**config.mk**
```make
export PLATFORM = ihp-sg13g2
export DESIGN_NAME = flushable_pipeline_regs_flat
export DESIGN_NICKNAME = d
export VERILOG_FILES = /design/src/rtl/flushable_pipeline_regs_if.sv /design/src/rtl/flushable_pipeline_regs.sv /design/src/flat_wrapper.sv
export SDC_FILE = /design/constraint.sdc
export NUM_CORES = 1
export LEC_CHECK = 0
export BUFFER_PORTS_ARGS = -buffer_cell sg13g2_buf_2
export CAP_MARGIN = 20
export CORE_MARGIN = 20
export CORE_UTILIZATION = 62
export CTS_BUF_LIST = sg13g2_buf_16
export CTS_CLUSTER_DIAMETER = 60
export DETAILED_ROUTE_END_ITERATION = 8
export PLACE_DENSITY = 0.92
export SLEW_MARGIN = 20
export SYNTH_ARGS = -nofsm -noshare
export SYNTH_HDL_FRONTEND = slang
export SYNTH_SLANG_ARGS = --single-unit
export TNS_END_PERCENT = 10
```
**constraint.sdc**
```tcl
create_clock -name clk -period 4.4 [get_ports clk]
set_clock_uncertainty 0.1 [all_clocks]
set_input_delay 0.66 -clock clk [delete_from_list [all_inputs] [get_ports clk]]
set_output_delay 0.66 -clock clk [all_outputs]
set_load 0.005 [all_outputs]
```
**src/rtl/flushable_pipeline_regs_if.sv**
```systemverilog
// Control, flush and data bundle for flushable_pipeline_regs.
// The pipeline block connects as slave; the upstream driver connects as master.
interface flushable_pipeline_regs_if #(
  parameter int LANES         = 2,
  parameter int DEPTH         = 3,
  parameter int PAYLOAD_WIDTH = 32,
  parameter int AL_PTR_WIDTH  = 6
);
  localparam int OCC_W = $clog2(LANES*DEPTH+1);
  localparam int FC_W  = $clog2(LANES*(DEPTH+1)+1);

  logic                             stall;
  logic                             clear;
  logic [LANES-1:0]                 inValid;
  logic [LANES*PAYLOAD_WIDTH-1:0]   inPayload;
  logic [LANES*AL_PTR_WIDTH-1:0]    inAlPtr;
  logic                             flushDetectRange;
  logic                             flushAll;
  logic [AL_PTR_WIDTH-1:0]          flushHeadPtr;
  logic [AL_PTR_WIDTH-1:0]          flushTailPtr;
  logic [LANES-1:0]                 outValid;
  logic [LANES*PAYLOAD_WIDTH-1:0]   outPayload;
  logic [LANES*AL_PTR_WIDTH-1:0]    outAlPtr;
  logic [OCC_W-1:0]                 occupancy;
  logic [FC_W-1:0]                  flushedCount;

  modport master (
    output stall, clear, inValid, inPayload, inAlPtr,
    output flushDetectRange, flushAll, flushHeadPtr, flushTailPtr,
    input  outValid, outPayload, outAlPtr, occupancy, flushedCount
  );

  modport slave (
    input  stall, clear, inValid, inPayload, inAlPtr,
    input  flushDetectRange, flushAll, flushHeadPtr, flushTailPtr,
    output outValid, outPayload, outAlPtr, occupancy, flushedCount
  );
endinterface

```
**src/rtl/flushable_pipeline_regs.sv**
```systemverilog
// Multi-lane, multi-stage pipeline registers with stall/clear control and
// selective kill of in-flight entries whose active-list pointer lies in a ring range.
module flushable_pipeline_regs #(
  parameter int LANES         = 2,
  parameter int DEPTH         = 3,
  parameter int PAYLOAD_WIDTH = 32,
  parameter int AL_PTR_WIDTH  = 6
) (
  input  logic                     clk,
  input  logic                     rst,
  flushable_pipeline_regs_if.slave bus
);
  localparam int OCC_W = $clog2(LANES*DEPTH+1);
  localparam int FC_W  = $clog2(LANES*(DEPTH+1)+1);

  logic [DEPTH-1:0][LANES-1:0]                    valid_r;
  logic [DEPTH-1:0][LANES-1:0][PAYLOAD_WIDTH-1:0] payload_r;
  logic [DEPTH-1:0][LANES-1:0][AL_PTR_WIDTH-1:0]  ptr_r;
  logic [OCC_W-1:0]                               occupancy_r;
  logic [DEPTH-1:0][LANES-1:0]                    valid_nxt_s;
  logic [FC_W-1:0]                                flushed_count_s;
  logic                                           hit_s;

  // Ring-range membership; tail < head means the range wraps past the top of the ring.
  function automatic logic range_match(
    input logic                    detect,
    input logic                    all,
    input logic [AL_PTR_WIDTH-1:0] head,
    input logic [AL_PTR_WIDTH-1:0] tail,
    input logic [AL_PTR_WIDTH-1:0] p
  );
    logic m;
    if (!detect) begin
      m = 1'b0;
    end else if (all) begin
      m = 1'b1;
    end else if (tail > head) begin
      m = (p >= head) && (p < tail);
    end else if (tail < head) begin
      m = (p >= head) || (p < tail);
    end else begin
      m = 1'b0;
    end
    return m;
  endfunction

  function automatic logic [OCC_W-1:0] popcount(input logic [DEPTH*LANES-1:0] v);
    logic [OCC_W-1:0] c;
    c = '0;
    for (int i = 0; i < DEPTH*LANES; i++) begin
      c = c + OCC_W'(v[i]);
    end
    return c;
  endfunction

  // Next-state valid bits and the number of live entries the flush kills this cycle.
  always_comb begin
    valid_nxt_s     = valid_r;
    flushed_count_s = '0;
    hit_s           = 1'b0;
    if (bus.clear) begin
      valid_nxt_s = '0;
    end else if (bus.stall) begin
      for (int k = 0; k < DEPTH; k++) begin
        for (int l = 0; l < LANES; l++) begin
          hit_s = valid_r[k][l] & range_match(bus.flushDetectRange, bus.flushAll,
                                              bus.flushHeadPtr, bus.flushTailPtr, ptr_r[k][l]);
          valid_nxt_s[k][l] = valid_r[k][l] & ~hit_s;
          flushed_count_s   = flushed_count_s + FC_W'(hit_s);
        end
      end
    end else begin
      for (int l = 0; l < LANES; l++) begin
        hit_s = bus.inValid[l] & range_match(bus.flushDetectRange, bus.flushAll,
                                             bus.flushHeadPtr, bus.flushTailPtr,
                                             bus.inAlPtr[l*AL_PTR_WIDTH +: AL_PTR_WIDTH]);
        valid_nxt_s[0][l] = bus.inValid[l] & ~hit_s;
        flushed_count_s   = flushed_count_s + FC_W'(hit_s);
      end
      // The output stage drains this cycle, so only stages 0..DEPTH-2 feed forward.
      for (int k = 1; k < DEPTH; k++) begin
        for (int l = 0; l < LANES; l++) begin
          hit_s = valid_r[k-1][l] & range_match(bus.flushDetectRange, bus.flushAll,
                                                bus.flushHeadPtr, bus.flushTailPtr, ptr_r[k-1][l]);
          valid_nxt_s[k][l] = valid_r[k-1][l] & ~hit_s;
          flushed_count_s   = flushed_count_s + FC_W'(hit_s);
        end
      end
    end
  end

  // Stage registers; payload and pointer move only on an advance, valid follows valid_nxt_s.
  always_ff @(posedge clk or negedge rst) begin
    if (!rst) begin
      valid_r     <= '0;
      payload_r   <= '0;
      ptr_r       <= '0;
      occupancy_r <= '0;
    end else begin
      valid_r     <= valid_nxt_s;
      occupancy_r <= popcount(valid_nxt_s);
      if (!bus.clear && !bus.stall) begin
        payload_r[0] <= bus.inPayload;
        ptr_r[0]     <= bus.inAlPtr;
        for (int k = 1; k < DEPTH; k++) begin
          payload_r[k] <= payload_r[k-1];
          ptr_r[k]     <= ptr_r[k-1];
        end
      end else begin
        payload_r <= payload_r;
        ptr_r     <= ptr_r;
      end
    end
  end

  assign bus.outValid     = valid_r[DEPTH-1];
  assign bus.outPayload   = payload_r[DEPTH-1];
  assign bus.outAlPtr     = ptr_r[DEPTH-1];
  assign bus.occupancy    = occupancy_r;
  assign bus.flushedCount = flushed_count_s;
endmodule

```
**src/flat_wrapper.sv**
```systemverilog
// flat-port wrapper written by rule: the top's interface ports become plain ports
module flushable_pipeline_regs_flat 
#(
  parameter int LANES         = 2,
  parameter int DEPTH         = 3,
  parameter int PAYLOAD_WIDTH = 32,
  parameter int AL_PTR_WIDTH  = 6
)
  (clk, rst, bus_stall, bus_clear, bus_inValid, bus_inPayload, bus_inAlPtr, bus_flushDetectRange, bus_flushAll, bus_flushHeadPtr, bus_flushTailPtr, bus_outValid, bus_outPayload, bus_outAlPtr, bus_occupancy, bus_flushedCount);
  flushable_pipeline_regs_if #(.LANES(LANES), .DEPTH(DEPTH), .PAYLOAD_WIDTH(PAYLOAD_WIDTH), .AL_PTR_WIDTH(AL_PTR_WIDTH)) bus_i ();
  input  logic clk;
  input  logic rst;
  input wire logic [$bits(bus_i.stall)-1:0] bus_stall;
  input wire logic [$bits(bus_i.clear)-1:0] bus_clear;
  input wire logic [$bits(bus_i.inValid)-1:0] bus_inValid;
  input wire logic [$bits(bus_i.inPayload)-1:0] bus_inPayload;
  input wire logic [$bits(bus_i.inAlPtr)-1:0] bus_inAlPtr;
  input wire logic [$bits(bus_i.flushDetectRange)-1:0] bus_flushDetectRange;
  input wire logic [$bits(bus_i.flushAll)-1:0] bus_flushAll;
  input wire logic [$bits(bus_i.flushHeadPtr)-1:0] bus_flushHeadPtr;
  input wire logic [$bits(bus_i.flushTailPtr)-1:0] bus_flushTailPtr;
  output wire logic [$bits(bus_i.outValid)-1:0] bus_outValid;
  output wire logic [$bits(bus_i.outPayload)-1:0] bus_outPayload;
  output wire logic [$bits(bus_i.outAlPtr)-1:0] bus_outAlPtr;
  output wire logic [$bits(bus_i.occupancy)-1:0] bus_occupancy;
  output wire logic [$bits(bus_i.flushedCount)-1:0] bus_flushedCount;
  assign bus_i.stall = bus_stall;
  assign bus_i.clear = bus_clear;
  assign bus_i.inValid = bus_inValid;
  assign bus_i.inPayload = bus_inPayload;
  assign bus_i.inAlPtr = bus_inAlPtr;
  assign bus_i.flushDetectRange = bus_flushDetectRange;
  assign bus_i.flushAll = bus_flushAll;
  assign bus_i.flushHeadPtr = bus_flushHeadPtr;
  assign bus_i.flushTailPtr = bus_flushTailPtr;
  assign bus_outValid = bus_i.outValid;
  assign bus_outPayload = bus_i.outPayload;
  assign bus_outAlPtr = bus_i.outAlPtr;
  assign bus_occupancy = bus_i.occupancy;
  assign bus_flushedCount = bus_i.flushedCount;
  flushable_pipeline_regs #(.LANES(LANES), .DEPTH(DEPTH), .PAYLOAD_WIDTH(PAYLOAD_WIDTH), .AL_PTR_WIDTH(AL_PTR_WIDTH)) u_core (.clk(clk), .rst(rst), .bus(bus_i));
endmodule
```
==> results of run 1 <==
registers in the layout, summed over array words and instances, names as in the netlist:
name,flops
u_core.ptr_r,24
u_core.valid_r,4
u_core.payload_r,128
u_core.bus.occupancy,3
u_core.bus.outValid,2
u_core.bus.outPayload,64
u_core.bus.outAlPtr,12
final timing paths:
| kind | start | to | slack [ns] | cells past startpoint |
|---|---|---|---|---|
| min in group asynchronous | rst | u_core.bus.outAlPtr[2]$_DFFE_PN0P_ | 0.56 | 1 |
| worst min-delay path | u_core.payload_r[83]$_DFFE_PN0P_ | u_core.bus.outPayload[19]$_DFFE_PN0P_ | 0.21 | 1 |
| worst max-delay path | bus_flushHeadPtr[0] | bus_flushedCount[1] | 0.42 | 16 |
| max in group asynchronous | rst | u_core.bus.outPayload[50]$_DFFE_PN0P_ | 2.52 | 5 |
| worst max register to register | u_core.ptr_r[11]$_DFFE_PN0P_ | u_core.bus.occupancy[1]$_DFF_PN0_ | 1.70 | 13 |
| worst min register to register | u_core.payload_r[83]$_DFFE_PN0P_ | u_core.bus.outPayload[19]$_DFFE_PN0P_ | 0.21 | 1 |
stage by stage:
stage,setup WS (ns),utilization (%),instances
floorplan,1.350,-,1193
global placement,0.6242,66.29,1314
detailed placement,0.5041,66.29,1314
CTS,0.5050,72.86,1369
global route,0.2009,72.86,1369
finish,0.4190,72.86,1369
metal layers:
metal | vias to the layer above | routed length, um
Metal1 | 4607 | -
Metal5 | - | 16
Metal4 | 6 | 2213
Metal2 | 4432 | 23830
Metal3 | 393 | 19470
cells by family after synthesis:
kind of cell           after synthesis  share of synthesized area [%]
AND/OR/NAND/NOR                    331                          13.30
buffers and inverters              210                          7.942
XOR/XNOR                            13                         0.8428
other                                1                        0.03242
multiplexers                       218                          17.67
AO/OA/AOI/OAI                      183                          8.360
flip-flops                         237                          51.86
layout by cell type (no fill, tap or decap), types with 5 or more instances in the layout:
cell type and n:
sg13g2_buf_2 180, sg13g2_a21o_1 10, sg13g2_o21ai_1 81, sg13g2_nand3b_1 5
sg13g2_buf_1 109, sg13g2_nand3_1 24, sg13g2_a22oi_1 19, sg13g2_dfrbpq_1 237
sg13g2_inv_1 38, sg13g2_and2_1 16, sg13g2_nor2b_1 43, sg13g2_or2_1 6
sg13g2_mux2_1 218, sg13g2_nand2b_1 47, sg13g2_inv_2 6, sg13g2_a221oi_1 23
sg13g2_buf_16 50, sg13g2_xnor2_1 12, sg13g2_a21oi_1 47, sg13g2_nand4_1 16
sg13g2_nand2_1 59, sg13g2_nor4_1 22, sg13g2_nor3_1 18, sg13g2_nor2_1 54
area by class of cell:
cell class	count	area, um^2	area share [%]
sequential	237	11610	45.38
multi-input combinational	745	8994	35.15
timing repair buffer	289	2424	9.474
clock buffer	50	2268	8.864
inverter	42	244.9	0.9573
clock inverter	5	38.10	0.1489
tie	1	7.258	0.02836
report_power, final:
part	switching (mW)	total, mW	internal [mW]
logic	0.403	0.893	0.489
clock network	0.727	2.38	1.66
registers	0.233	3.75	3.52
==> impl_metrics.json, run 1 <==
{
  "drt.antenna.violating_nets": 0,
  "setup.worst_path.start_class": "primary input",
  "setup-tns-final_ns": 0,
  "powerDensity_nw_per_um2": 274.6,
  "cap_violations": 0,
  "number_of_max_fanout_violations_in_the_final_report": 0,
  "layout.filler_cells": 1393,
  "postSynth.topFlopCell": "sg13g2_dfrbpq_1",
  "relSlewSlack_pct": 80.34,
  "clock_sinks": 237,
  "worst_slew_pin_slew_ns": 0.4930,
  "layout_min_cycle_time_ns": 3.981,
  "avgViaCountPerCell": 6.894,
  "most_repeated_cell_in_the_gate_level_netlist_after_synthesis": "sg13g2_dfrbpq_1",
  "grt_start_max_net_pins": 9,
  "rows": 49,
  "setup_repair_after_global_routing_missed_its_margin": "false",
  "io_buffers": 179,
  "grt.busiest_layer": "Metal2",
  "maxClockFrequency_mhz": 251.2,
  "die_area_um2": 52910,
  "max-vdd-ir-drop_mv": 5.199,
  "synth_area_leaders": "sg13g2_dfrbpq_1 (52%), sg13g2_mux2_1 (18%), sg13g2_buf_1 (4.0%), sg13g2_o21ai_1 (3.3%), sg13g2_nand2_1 (1.9%)",
  "globalplace.congestion": 0.5475,
  "clk_path_buf_depth": 3,
  "yosys_register_bits": 237,
  "fp.dieH_um": 230.0,
  "num_tap_cells": 0,
  "run_status": "finished, final reports clean",
  "gr-usage-metal4_pct": 0.2082,
  "critPathBufInv": 4,
  "final_hold_fails": 0,
  "cpMaxStageDelayCell": "sg13g2_a221oi_1",
  "number_of_antenna_violations_at_the_first_check_in_global_routing": 0,
  "post-dp-hpwl_um": 32640,
  "drtIter0Drc": 655,
  "post-route-cell-area_um2": 25590,
  "design_power_total_mw": 7.026,
  "area_delta_synth_final_pct": 14.28,
  "path_class": "in -> out",
  "holdBufCountCts": 0,
  "first_pass_grt_wire_length_um": 70210,
  "setup_violations": 0,
  "number_of_global_route_vias_before_repair": 9607,
  "synth.net_count": 1289,
  "synth_sequential_area_ratio_pct": 51.86,
  "initial_standard_cell_utilization_of_the_core_pct": 63.76,
  "ctsRootBufferMaster": "sg13g2_buf_16",
  "critical_path.cell_chain": "buf_2, buf_1, nor2b_2, a221oi_1, o21ai_1, a21o_1, nand3_1, a221oi_1, and2_1, buf_1, nor2_2, a22oi_1, nand4_1, mux2_1, o21ai_1, buf_2",
  "critical_path.max_stage_delay_ns": 0.44,
  "globalRouteOverflowTotal": 0,
  "worst_hold_path_type": "reg -> reg",
  "syn-cell-area_um2": 22390,
  "drt_first_pass_iters": 5,
  "hold_slack_ns": 0.2108,
  "floorplan.core_area_um2": 35120,
  "yosys.cell_types.count": 38,
  "yosysWarningCount": 1,
  "syn-mean-instance-area_um2": 18.77,
  "p_leak_nw": 818.9,
  "num_antenna_cells": 0,
  "synth_largest_area_cell": "sg13g2_dfrbpq_1",
  "yosysTopAreaCellShare_pct": 51.86,
  "globalRoutemetal3Util_pct": 17.13,
  "cp-end-kind": "output pin",
  "postCtsResizedCells": 0,
  "worst_setup_hold_path_clk_slew_ns": 0.02,
  "drc_errors": 0,
  "vias": 9438,
  "num-nets-final": 1454,
  "post_synth_inst_count": 1193,
  "critPathArrivalTime_ns": 3.22,
  "critPathMaxFanout": 8,
  "crit_family": "compound AO/OA/AOI/OAI gates",
  "place_area_um2": 23280,
  "worst_skew_pair.late_latency_ns": 0.26,
  "worst-endpoint-required_ns": 3.64,
  "drive_above_1_share_pct": 18.41,
  "cts_tree": "done",
  "routed_wirelength_um": 45530,
  "postCtsSetupRepairBufs": 0,
  "pin_count": 181,
  "die_x_um": 230.0,
  "cts_inserted_buffers": 42,
  "grtUsagemetal2_pct": 29.49,
  "track_usage_pct": 11.38,
  "final_period_util_pct": 90.48,
  "slew_viol_final": 0,
  "synth.top_cells.by_count": "sg13g2_dfrbpq_1 (237), sg13g2_mux2_1 (218), sg13g2_buf_1 (124), sg13g2_o21ai_1 (81), sg13g2_nand2_1 (59)",
  "route.detailed.wl_per_inst_um": 33.26,
  "cts_htree_levels": 3
}
Note: power is estimated with default switching activity, not from simulation.
==> run 2, diff against run 1 <==
CELL_PAD_IN_SITES_DETAIL_PLACEMENT = 1   (was not set)
CELL_PAD_IN_SITES_GLOBAL_PLACEMENT = 1   (was not set)
CORE_UTILIZATION = 43   (was 62)
PLACE_DENSITY = 0.84   (was 0.92)
clock period = 3.2 ns   (was 4.4 ns; I/O delays follow)
==> run 2 against run 1 <==
- clock-buffer cell count up 1
- sequential cell count unchanged
- sequential power is 37% higher
- non-clock buffer count increased by 60
- hold slack is essentially flat
- global-route usage shrank 2.6 points
- core utilization decreased by 21 points
- clock power increased by 39%
- critical path type unchanged
- critical endpoint unchanged
- largest cell class unchanged
- highest routed layer is now Metal4
==> impl_metrics.json, run 2 (synthesized netlist as in run 1, its figures left out) <==
{
  "globalRouteOverflowTotal": 0,
  "final_period_util_pct": 96.55,
  "die_x_um": 268.2,
  "p_leak_nw": 1606,
  "registers.top_by_ff_count": "u_core.payload_r",
  "globalplace.congestion": 0.5361,
  "ctsRootBufferMaster": "sg13g2_buf_16",
  "slew_viol_final": 0,
  "avgViaCountPerCell": 6.582,
  "post-dp-hpwl_um": 37570,
  "number_of_antenna_violations_at_the_first_check_in_global_routing": 0,
  "num-nets-final": 1516,
  "io_buffers": 179,
  "worst-endpoint-required_ns": 2.62,
  "worst_setup_hold_path_clk_slew_ns": 0.02,
  "worst_skew_pair.late_latency_ns": 0.26,
  "place_area_um2": 23660,
  "critPathArrivalTime_ns": 2.51,
  "finalNonFillerCells": 1429,
  "final_hold_fails": 0,
  "setup.worst_path.start_class": "primary input",
  "pin_count": 181,
  "proportion_of_power_drawn_by_flip_flops_and_latches_pct": 52.9,
  "cap_violations": 0,
  "dp_slack_ns": 0.02138,
  "drt.antenna.violating_nets": 0,
  "area_delta_synth_final_pct": 17.34,
  "drc_errors": 0,
  "cp-end-kind": "output pin",
  "track_usage_pct": 8.790,
  "layout.filler_cells": 3186,
  "setup_violations": 0,
  "num_tap_cells": 0,
  "floorplan.core_area_um2": 50850,
  "comb_power_share_pct": 13.1,
  "clock_sinks": 237,
  "worst_slew_pin_slew_ns": 0.3823,
  "clock_power_share_pct": 34.0,
  "num_antenna_cells": 0,
  "layout_min_cycle_time_ns": 3.090,
  "grt_start_max_net_pins": 9,
  "power.switching_fraction_pct": 19.16,
  "critPathMaxFanout": 8,
  "route.detailed.wl_per_inst_um": 34.60,
  "relSlewSlack_pct": 84.75,
  "drt_first_pass_iters": 4,
  "clk_path_buf_depth": 3,
  "number_of_max_fanout_violations_in_the_final_report": 0,
  "worst_slack_ns": 0.1103,
  "layout.cells.most_common": "sg13g2_dfrbpq_1",
  "number_of_global_route_vias_before_repair": 10020,
  "largest_register_ff_count": 128,
  "routed_wirelength_um": 49450,
  "placed_cells": 1356,
  "design_power_total_mw": 9.726,
  "max-vdd-ir-drop_mv": 4.540,
  "power.switching_mw": 1.864,
  "first_pass_grt_wire_length_um": 74660,
  "cts_tree": "done",
  "cts_htree_levels": 3,
  "power.internal_mw": 7.860,
  "initial_standard_cell_utilization_of_the_core_pct": 44.03,
  "layout.cells.most_common_list": "sg13g2_dfrbpq_1 (236), sg13g2_mux2_1 (218), sg13g2_buf_2 (205)",
  "fp.dieH_um": 268.2,
  "powerDensity_nw_per_um2": 370.2,
  "path_class": "in -> out",
  "vias": 9405,
  "run_status": "finished, final reports clean",
  "setup-tns-final_ns": 0,
  "drtIter0Drc": 483,
  "cts_inserted_buffers": 44,
  "die_area_um2": 71920,
  "rows": 59,
  "drive_above_1_share_pct": 21.13,
  "worst_hold_path_type": "reg -> reg",
  "maxClockFrequency_mhz": 323.7,
  "post-route-cell-area_um2": 26270
}
## run 2: worst max-delay path: stages
cell,delay (ns)
sg13g2_buf_2,0.09
sg13g2_nand2b_1,0.09
sg13g2_a221oi_1,0.15
sg13g2_buf_2,0.13
sg13g2_o21ai_1,0.09
sg13g2_a21o_2,0.20
sg13g2_nand4_1,0.06
sg13g2_nand4_1,0.20
sg13g2_buf_1,0.17
sg13g2_nand3_1,0.09
sg13g2_buf_1,0.11
sg13g2_nor2_1,0.05
sg13g2_a22oi_1,0.08
sg13g2_nand4_1,0.14
sg13g2_mux2_1,0.14
sg13g2_o21ai_1,0.12
sg13g2_buf_2,0.12
## run 2: metal layers
layer / track usage [%] / routed length, um / vias to the layer above
Metal5: 0 / 0 / -
Metal4: 0.06557 / 1235 / 0
Metal3: 13.78 / 21580 / 167
Metal2: 22.20 / 26630 / 4500
Metal1: - / - / 4738
## run 2: path summary, 6_finish.rpt
path | startpoint | to | slack, ns | cells after the start
min reg2reg | u_core.payload_r[101]$_DFFE_PN0P_ | u_core.bus.outPayload[37]$_DFFE_PN0P_ | 0.21 | 1
min | u_core.payload_r[101]$_DFFE_PN0P_ | u_core.bus.outPayload[37]$_DFFE_PN0P_ | 0.21 | 1
max in group asynchronous | rst | u_core.bus.outPayload[44]$_DFFE_PN0P_ | 1.62 | 5
max | bus_flushHeadPtr[1] | bus_flushedCount[1] | 0.11 | 17
min in group asynchronous | rst | u_core.valid_r[2]$_DFF_PN0_ | 0.42 | 1
max reg2reg | u_core.ptr_r[11]$_DFFE_PN0P_ | u_core.bus.occupancy[1]$_DFF_PN0_ | 0.70 | 16
## run 2: power by group through the flow
stage          clock network (mW)  logic, mW  registers [mW]
6_report                     3.30       1.27            5.15
5_1_grt                      3.44       1.40            5.21
4_1_cts                      3.33       1.26            5.16
3_5_place_dp                    0       1.24            5.17
3_3_place_gp                    0       1.20            5.14
2_1_floorplan                   0      0.889            5.01
## run 2: timing repair
item / CTS / global route
endpoints found under the setup margin: 0 / 3
hold buffers: 0 / 0
gates resized for setup: 0 / 30
setup buffers: 0 / 18
## run 2: final cells by class
type | instances | area (um^2) | area share (%)
Clock buffer | 51 | 2313 | 8.805
Clock inverter | 4 | 27.22 | 0.1036
Inverter | 42 | 244.9 | 0.9323
Multi-Input combinational cell | 745 | 9085 | 34.58
Sequential cell | 237 | 11610 | 44.20
Tie cell | 1 | 7.258 | 0.02762
Timing Repair Buffer | 349 | 2983 | 11.35
## run 2: metrics by stage
stage	hold slack, ns	utilization, %
after floorplan	0.1777	-
after global placement	0.2003	46.53
after detailed placement	0.2005	46.53
after CTS	0.2120	51.14
after global routing	0.2238	51.67
final	0.2111	51.67
==> run 3, diff against run 2 <==
REMOVE_ABC_BUFFERS = 1   (was not set)
==> run 3 against run 2 <==
- sequential share of layout area increased by 0.15 points
- critical endpoint unchanged
- critical path type unchanged
- largest power group unchanged
- largest cell class unchanged
- sequential power hardly changed
- sequential cell count stayed put
==> impl_metrics.json, run 3 (synthesized netlist as in run 1, its figures left out) <==
{
  "worst_hold_path_type": "reg -> reg",
  "floorplan.core_area_um2": 50850,
  "critPathBufInv": 5,
  "rows": 59,
  "route.detailed.wl_per_inst_um": 33.06,
  "run_status": "finished, final reports clean",
  "post-route-cell-area_um2": 26180,
  "clock_sinks": 237,
  "max-vdd-ir-drop_mv": 8.367,
  "largest_register_ff_count": 128,
  "cts_htree_levels": 3,
  "cts_tree": "done",
  "worst-endpoint-required_ns": 2.62,
  "initial_standard_cell_utilization_of_the_core_pct": 44.03,
  "pin_count": 181,
  "slew_viol_final": 0,
  "critPathArrivalTime_ns": 2.48,
  "num-nets-final": 1491,
  "worst_slew_pin_slew_ns": 0.5180,
  "critical_path.max_stage_delay_ns": 0.20,
  "placed_cells": 1333,
  "drive_above_1_share_pct": 21.45,
  "finalNonFillerCells": 1408,
  "cts_inserted_buffers": 43,
  "drc_errors": 0,
  "routed_wirelength_um": 46550,
  "avgViaCountPerCell": 6.507,
  "vias": 9162,
  "layout_min_cycle_time_ns": 3.064,
  "clk_path_buf_depth": 3,
  "registers.top_by_ff_count": "u_core.payload_r",
  "holdBufCountCts": 0,
  "ctsRootBufferMaster": "sg13g2_buf_16",
  "cp-end-kind": "output pin",
  "number_of_max_fanout_violations_in_the_final_report": 0,
  "worstSetupPathDepth": 17,
  "rr_worst_depth": 16,
  "drt.antenna.violating_nets": 0,
  "post-dp-hpwl_um": 35830,
  "p_leak_nw": 1612,
  "powerDensity_nw_per_um2": 374.2,
  "fp.dieH_um": 268.2,
  "globalRouteOverflowTotal": 0,
  "track_usage_pct": 8.306,
  "final_period_util_pct": 95.76,
  "first_pass_grt_wire_length_um": 71300,
  "num_tap_cells": 0,
  "setup_violations": 0,
  "maxClockFrequency_mhz": 326.3,
  "num_antenna_cells": 0,
  "cpMaxStageDelayCell": "sg13g2_or3_1",
  "cap_violations": 0,
  "relSlewSlack_pct": 79.34,
  "number_of_antenna_violations_at_the_first_check_in_global_routing": 0,
  "layout.cells.most_common_list": "sg13g2_dfrbpq_1 (236), sg13g2_mux2_1 (218), sg13g2_buf_2 (203)",
  "final_hold_fails": 0,
  "place_area_um2": 23460,
  "critPathMaxFanout": 7,
  "globalplace.congestion": 0.5403,
  "io_buffers": 179,
  "critical_path.cell_chain": "buf_2, buf_8, buf_1, nand2b_1, and3_2, nand4_1, nand4_1, o21ai_1, or3_1, buf_2, a21oi_2, o21ai_1, a22oi_1, a21o_1, nand4_1, o21ai_1, buf_2",
  "crit_family": "simple AND/OR/NAND/NOR gates",
  "worst_skew_pair.late_latency_ns": 0.26,
  "worst_setup_hold_path_clk_slew_ns": 0.02,
  "grt_start_max_net_pins": 9,
  "number_of_global_route_vias_before_repair": 9844,
  "layout.cells.most_common": "sg13g2_dfrbpq_1",
  "whs_path_depth": 1,
  "path_class": "in -> out",
  "area_delta_synth_final_pct": 16.94,
  "drt_first_pass_iters": 4,
  "drtIter0Drc": 428,
  "die_area_um2": 71920,
  "die_x_um": 268.2,
  "setup.worst_path.start_class": "primary input"
}
[run 3: final timing paths]
kind | start | to | slack [ns]
max | bus_flushHeadPtr[4] | bus_flushedCount[1] | 0.14
min | u_core.payload_r[80]$_DFFE_PN0P_ | u_core.bus.outPayload[16]$_DFFE_PN0P_ | 0.21
max reg2reg | u_core.ptr_r[10]$_DFFE_PN0P_ | u_core.bus.occupancy[1]$_DFF_PN0_ | 0.67
min reg2reg | u_core.payload_r[80]$_DFFE_PN0P_ | u_core.bus.outPayload[16]$_DFFE_PN0P_ | 0.21
max in group asynchronous | rst | u_core.payload_r[45]$_DFFE_PN0P_ | 1.71
min in group asynchronous | rst | u_core.payload_r[18]$_DFFE_PN0P_ | 0.54
[run 3: power breakdown]
group | internal (mW) | switching [mW]
sequential | 4.84 | 0.302
combinational | 0.693 | 0.541
clock | 2.41 | 1.01
[run 3: worst reg2reg max path: stages (launching register included)]
cell and delay [ns]:
sg13g2_dfrbpq_1 0.28, sg13g2_nor2b_1 0.08, sg13g2_o21ai_1 0.10, sg13g2_nand3_1 0.09, sg13g2_nor4_1 0.18, sg13g2_buf_1 0.12, sg13g2_nand3_1 0.09, sg13g2_a221oi_1 0.22
sg13g2_buf_2 0.16, sg13g2_buf_1 0.08, sg13g2_nor3_1 0.05, sg13g2_a21oi_1 0.26, sg13g2_buf_1 0.18, sg13g2_a21o_1 0.12, sg13g2_o21ai_1 0.06, sg13g2_or4_1 0.19
sg13g2_o21ai_1 0.05
[run 3: layer usage]
| layer | part of all wire, % | wire length, um | global-route usage (%) | vias up |
|---|---|---|---|---|
| Metal5 | 0 | 0 | 0 | - |
| Metal4 | 2.3 | 1068 | 0.1550 | 0 |
| Metal3 | 42 | 19440 | 12.41 | 160 |
| Metal2 | 56 | 26040 | 21.67 | 4313 |
| Metal1 | - | - | - | 4689 |
[run 3: stage by stage]
stage          power (mW)  setup WS (ns)  utilization [%]  hold WS, ns   TNS, ns
2_1_floorplan       5.996         -6.863                -       0.1777  -1279.17
3_5_place_dp        6.384       -0.08938            46.14       0.2051  -0.08938
4_1_cts             9.830       0.008115            51.03       0.2057         0
3_3_place_gp        6.309        0.05649            46.14       0.1975         0
5_1_grt             10.11       -0.03498            51.49       0.2185  -0.03500
6_report            9.797         0.1356            51.49       0.2107         0
[run 3: repair_timing]
item / 4_1_cts / 5_1_grt
setup buffers: 3 / 14
setup endpoints to repair: 1 / 3
resized for setup: 1 / 31
pin swaps: 0 / 19
cloned: 0 / 0
endpoints found under the hold margin: 0 / 0
[run 3: final cells by class]
class / count / area [um^2]
clock buffer: 53 / 2404
clock inverter: 5 / 39.92
fill: 3189 / 24670
inverter: 42 / 246.8
multi-input combinational: 745 / 9067
sequential: 237 / 11610
tie: 1 / 7.258
timing repair buffer: 325 / 2805
